--- src/rtl/parking_pkg.sv ---
// Shared types and helpers for the two-gate parking occupancy controller.
// Latency: n/a (types, constants and a pure function only).
// Backpressure: n/a.
package parking_pkg;

  localparam int NGATES = 2;

  typedef enum logic [1:0] {
    IDLE = 2'd0,
    OPEN = 2'd1,
    HOLD = 2'd2
  } gate_state_t;

  // Clamp a signed occupancy candidate into [0, cap].
  function automatic int sat_count(input int value, input int cap);
    if (value < 0) begin
      return 0;
    end
    if (value > cap) begin
      return cap;
    end
    return value;
  endfunction

endpackage

--- src/rtl/parking_gate_fsm.sv ---
// Per-gate barrier FSM: IDLE -> OPEN on grant, OPEN -> HOLD on enter or timeout, HOLD -> IDLE on req drop.
// Latency: grant sampled at an edge opens the barrier right after that edge; enter closes it after the sampling edge.
// Backpressure: none; req is a level and a single request earns at most one grant (HOLD absorbs the rest).
module parking_gate_fsm
  import parking_pkg::*;
#(
  parameter int OPEN_CYCLES = 8
) (
  input  logic clk,
  input  logic reset_n,
  input  logic req,
  input  logic grant,
  input  logic enter,
  output logic open,
  output logic reserved,
  output logic idle_req
);

  localparam int TW = $clog2(OPEN_CYCLES);

  gate_state_t   state;
  gate_state_t   state_nxt;
  logic [TW-1:0] timer;
  logic [TW-1:0] timer_nxt;

  // State and open-window timer registers.
  always_ff @(posedge clk) begin
    if (!reset_n) begin
      state <= IDLE;
      timer <= '0;
    end else begin
      state <= state_nxt;
      timer <= timer_nxt;
    end
  end

  // Next-state, timer and decoded outputs; outputs depend on the registered state only
  // (idle_req additionally qualifies it with the live request level).
  always_comb begin
    state_nxt = state;
    timer_nxt = timer;
    open      = 1'b0;
    reserved  = 1'b0;
    idle_req  = 1'b0;
    case (state)
      IDLE: begin
        idle_req = req;
        if (req && grant) begin
          state_nxt = OPEN;
          timer_nxt = TW'(OPEN_CYCLES - 1);
        end
      end
      OPEN: begin
        open     = 1'b1;
        reserved = 1'b1;
        if (enter) begin
          state_nxt = HOLD;
        end else if (timer == '0) begin
          state_nxt = HOLD;
        end else begin
          timer_nxt = timer - 1'b1;
        end
      end
      HOLD: begin
        if (!req) begin
          state_nxt = IDLE;
        end
      end
      default: begin
        state_nxt = IDLE;
      end
    endcase
  end

endmodule

--- src/rtl/parking_occupancy_ctrl.sv ---
// Two-gate parking lot occupancy counter, slot arbitration and barrier control.
// Latency: one register stage; req/enter/exit sampled at an edge are reflected in outputs right after it.
// Backpressure: none; contested last slot goes round-robin, a full lot raises deny until a slot frees.
module parking_occupancy_ctrl
  import parking_pkg::*;
#(
  parameter int CAPACITY    = 15,
  parameter int CNT_W       = 4,
  parameter int OPEN_CYCLES = 8
) (
  input  logic              clk,
  input  logic              reset_n,
  input  logic [NGATES-1:0] req,
  input  logic [NGATES-1:0] enter,
  input  logic [NGATES-1:0] exit,
  output logic [NGATES-1:0] barrier_open,
  output logic [NGATES-1:0] deny,
  output logic [CNT_W-1:0]  count,
  output logic              full,
  output logic              empty,
  output logic              err_ovf,
  output logic              err_unf
);

  localparam logic signed [CNT_W+1:0] ZERO = '0;
  localparam logic signed [CNT_W+1:0] ONE  = (CNT_W+2)'(1);
  localparam logic signed [CNT_W+1:0] TWO  = (CNT_W+2)'(2);
  localparam logic signed [CNT_W+1:0] CAP  = (CNT_W+2)'(CAPACITY);

  logic [NGATES-1:0]       grant;
  logic [NGATES-1:0]       gate_rsv;
  logic [NGATES-1:0]       idle_req;
  logic [NGATES-1:0]       deny_nxt;
  logic [1:0]              rsv_cnt;
  logic [1:0]              enter_cnt;
  logic [1:0]              exit_cnt;
  logic signed [CNT_W+1:0] avail;
  logic signed [CNT_W+1:0] delta;
  logic signed [CNT_W+1:0] sum;
  logic [CNT_W-1:0]        count_nxt;
  logic                    ovf_hit;
  logic                    unf_hit;
  logic                    rr_ptr;
  logic                    rr_flip;

  for (genvar g = 0; g < NGATES; g++) begin : gen_gate
    parking_gate_fsm #(
      .OPEN_CYCLES(OPEN_CYCLES)
    ) u_gate (
      .clk      (clk),
      .reset_n  (reset_n),
      .req      (req[g]),
      .grant    (grant[g]),
      .enter    (enter[g]),
      .open     (barrier_open[g]),
      .reserved (gate_rsv[g]),
      .idle_req (idle_req[g])
    );
  end

  // Slot arbitration on registered state: free slots exclude those held by open barriers.
  // avail is signed because tailgating can push count + reserved past CAPACITY.
  always_comb begin
    rsv_cnt  = {1'b0, gate_rsv[0]} + {1'b0, gate_rsv[1]};
    avail    = CAP - $signed({2'b00, count}) - $signed({{CNT_W{1'b0}}, rsv_cnt});
    grant    = '0;
    rr_flip  = 1'b0;
    if (&idle_req) begin
      if (avail >= TWO) begin
        grant = '1;
      end else if (avail == ONE) begin
        grant[rr_ptr] = 1'b1;
        rr_flip       = 1'b1;
      end
    end else if (|idle_req) begin
      if (avail >= ONE) begin
        grant = idle_req;
      end
    end
    deny_nxt = idle_req & ~grant;
  end

  // Net occupancy change from every pulse (barrier state ignored), saturated to [0, CAPACITY].
  always_comb begin
    enter_cnt = {1'b0, enter[0]} + {1'b0, enter[1]};
    exit_cnt  = {1'b0, exit[0]} + {1'b0, exit[1]};
    delta     = $signed({{CNT_W{1'b0}}, enter_cnt}) - $signed({{CNT_W{1'b0}}, exit_cnt});
    sum       = $signed({2'b00, count}) + delta;
    count_nxt = CNT_W'(sat_count(int'(sum), CAPACITY));
    ovf_hit   = (sum > CAP);
    unf_hit   = (sum < ZERO);
  end

  // Occupancy, flags, deny, sticky errors and round-robin pointer; full/empty track count_nxt
  // so they stay aligned with count.
  always_ff @(posedge clk) begin
    if (!reset_n) begin
      count   <= '0;
      full    <= 1'b0;
      empty   <= 1'b1;
      deny    <= '0;
      err_ovf <= 1'b0;
      err_unf <= 1'b0;
      rr_ptr  <= 1'b0;
    end else begin
      count   <= count_nxt;
      full    <= (count_nxt == CNT_W'(CAPACITY));
      empty   <= (count_nxt == '0);
      deny    <= deny_nxt;
      err_ovf <= err_ovf | ovf_hit;
      err_unf <= err_unf | unf_hit;
      rr_ptr  <= rr_ptr ^ rr_flip;
    end
  end

endmodule

--- config.mk ---
export PLATFORM = ihp-sg13g2
export DESIGN_NAME = parking_occupancy_ctrl
export DESIGN_NICKNAME = d
export VERILOG_FILES = /design/src/rtl/parking_pkg.sv /design/src/rtl/parking_gate_fsm.sv /design/src/rtl/parking_occupancy_ctrl.sv
export SDC_FILE = /design/constraint.sdc
export NUM_CORES = 1
export LEC_CHECK = 0
export BUFFER_PORTS_ARGS = -buffer_cell sg13g2_buf_2
export CAP_MARGIN = 25
export CORE_UTILIZATION = 45
export CTS_CLUSTER_DIAMETER = 100
export DETAILED_ROUTE_END_ITERATION = 7
export PLACE_DENSITY = 0.67
export SLEW_MARGIN = 20
export SYNTH_ARGS = -nofsm -noshare
export SYNTH_HDL_FRONTEND = slang
export SYNTH_SLANG_ARGS = --single-unit
--- constraint.sdc ---
create_clock -name clk -period 1.1 [get_ports clk]
set_input_delay 0.165 -clock clk [delete_from_list [all_inputs] [get_ports clk]]
set_output_delay 0.165 -clock clk [all_outputs]
set_load 0.1 [all_outputs]
==> results.ini <==
[status]
outcome = finished with violations
violations = setup timing

[logic_synthesis]
synth_xor_area_share_pct = 3.13
synthCells = 201
synth_comb_area_leader = simple AND/OR/NAND/NOR gates
synth-simple-area-share_pct = 27.9
synth_area_per_cell_um2 = 13.8
synth_compound_area_share_pct = 20.4
synthMuxAreaShare_pct = 0.653
ys_warn_count = 1
synth.cell_area_mm2 = 0.00278
synth_cell_types = 32
yosysSeqAreaShare_pct = 37.0
synth_seq_cells = 21

[routing]
finalWirelength_um = 5110
wl_metal3_um = 2200
top_layer_used = Metal4
wl_metal4_um = 69
wl_per_cell_um = 18.9
postRouteAntennaNets = 0
routed_via_density = 5.60
drc_errors = 0
vias = 1513
metal2_length_um = 2840
drt_pass1_iterations = 4
drtIter0Drc = 82

[die]
dieWidth_um = 114
coreArea_mm2 = 0.00591
die-area_mm2 = 0.0129
die_h_um = 114
rows = 20
nWellTaps = 0
io_pins = 20
initial_utilization_pct = 47.0

[layout]
drive_gt1_share_pct = 16.7
stdcell_count = 270
syn2layout_area_growth_pct = 19.8
final_area_mm2 = 0.00333
layout.nets = 277
layout_common_cells = buf_1 (33), o21ai_1 (22), a21oi_1 (22), tiehi (21), buf_2 (20)
mostFrequentLayoutCell = buf_1
n_antenna_cell = 0

[run]
max_cap_violations = 0

[setup_path]
worstPathArrival_ps = 1200
r2r_start = gen_gate[0].u_gate.state[1]
r2r-end = deny[1]
end_kind = flip-flop
worst-endpoint-required_ps = 1180
crit_path_end = deny[1]
critPathMaxStageDelay_ps = 180
critical_path_peak_fanout = 5
cpMaxStageDelayCell = dfrbpq_1
path_cells = nand2b_2 > buf_1 > nor4_1 > a221oi_1 > nor2_1 > mux2_1 > and3_1
ff2ff_path_depth = 7
critPathLaunch = gen_gate[0].u_gate.state[1]
reg2reg_slack_ps = -20
crit_type = flip-flop to flip-flop
cp-start-kind = flip-flop

[clock_network]
htreeDepth = 2
clock_latency_ps = 190
holdBufCountCts = 0
cts_tree = done
clkSinkCount = 21
cts_buffer_depth = 2
cts_buffers = 5
clkTransAtPathRegs_ps = 50
cts-root-buf = buf_4

[power_and_ir_drop]
p_per_area_mw_per_mm2 = 607
power.leakage_uw = 0.173
irDropWorstVdd_mv = 3.88

[placement]
place_area_mm2 = 0.00316
io_buffers = 19
post-place-cells = 258
hpwl_um = 3960
gp_congestion = 0.449

[sta]
fin_skew_ps = 4.90
fmax_mhz = 891
final_hold_viol_count = 0
setup_viol = 3
rsz0062_at_grt = true
worstMarginPinSlew_ps = 216
fanout_violations = 0
fin_ws_ps = -21.8
slew_headroom_pct = 91.4
min_period_ps = 1120
period_share_pct = 102
drv_slew = 0

[hold_path]
hp-class = primary input to flip-flop

[global_route]
grt_max_degree = 9
grt_remaining_overflow = 0
grt_use_total_pct = 5.90
antenna_found_initial = 0
grt_pass1_vias = 1525
grt_pass1_wl_um = 8580

## metal layers
metal,global-route usage [%],vias up
Metal2,15.3,672
Metal3,9.08,21
Metal5,0,-
Metal1,-,820
Metal4,0,0
## Yosys cell counts (all sizes together)
cell type	instances	area, µm²
a21oi	23	209
o21ai	22	200
dfrbpq	21	1030
nor2	19	138
buf	15	207
nand2	15	109
inv	14	88.9
and2	8	72.6
nor3	8	79.8
nand2b	7	74.4
a221oi	6	87.1
or2	6	54.4
xnor2	6	87.1
nor2b	5	45.4
and3	4	50.8
nand3	4	36.3
nor4	4	43.5
a21o	3	38.1
a22oi	3	32.5
nand4	3	32.7
nand3b	2	25.4
mux2	1	18.1
or4	1	14.5
tiehi	1	7.26
## layout make-up
cell class | count | area [µm²]
inverters | 14 | 88.9
flip-flops and latches | 21 | 1040
fillers | 363 | 2580
clock inverters | 3 | 16.3
repair buffers | 56 | 492
multi-input cells | 150 | 1470
tie cells | 21 | 152
clock buffers | 5 | 72.6
## logic make-up (layout without fill, tap and decap cells)
group | count (synthesis) | count (layout)
and+or+nand+nor | 86 | 86
AOI/OAI and AO/OA | 57 | 57
buffers and inverters | 29 | 78
DFF | 21 | 21
xor gates and xnor gates | 6 | 6
other | 1 | 21
muxes | 1 | 1
## state kept, by name (all words and copies together) (netlist names)
signal,count
count,4
deny,2
empty,1
err_ovf,1
err_unf,1
full,1
gen_gate.u_gate.state,4
gen_gate.u_gate.timer,6
rr_ptr,1
## power breakdown
part           internal, µW  switching, µW
registers              1110           40.2
logic                   196            322
clock network           176            183
## worst max-delay path, delay by kind of cell, from the launching register on
kind / cells / cell delay (ps)
and+or+nand+nor: 4 / 490
muxes: 1 / 170
AOI/OAI and AO/OA: 1 / 80
buffers and inverters: 1 / 100
DFF: 1 / 180
## worst min path at each step
stage	from	endpoint	slack [ps]	depth (start not counted)
floorplan	gen_gate[0].u_gate.timer[1]	gen_gate[0].u_gate.timer[1]	270	2
global placement	err_unf	err_unf	290	2
detailed placement	err_unf	err_unf	290	2
CTS	reset_n	gen_gate[1].u_gate.timer[1]	150	3
global route	reset_n	gen_gate[1].u_gate.timer[1]	160	3
finish	reset_n	gen_gate[1].u_gate.timer[1]	150	3
## repair_timing
item	CTS	global route
setup buffers	1	3
endpoints found under the setup margin	4	16
pin swaps	6	10
resized for setup	3	8
## per-stage QoR
stage	TNS [ps]	hold slack, ps	util (%)	setup WS (ps)	total power (µW)
after floorplan	-743	272	-	-116	1560
after global placement	0	286	53.4	3.86	1640
after detailed placement	-40.2	286	53.4	-13.9	1650
after CTS	0	145	55.3	1.75	2010
after global routing	-562	155	56.3	-78.8	2120
final	-36.0	150	56.3	-21.8	2020
No activity file was read; power rests on OpenSTA's default activity.
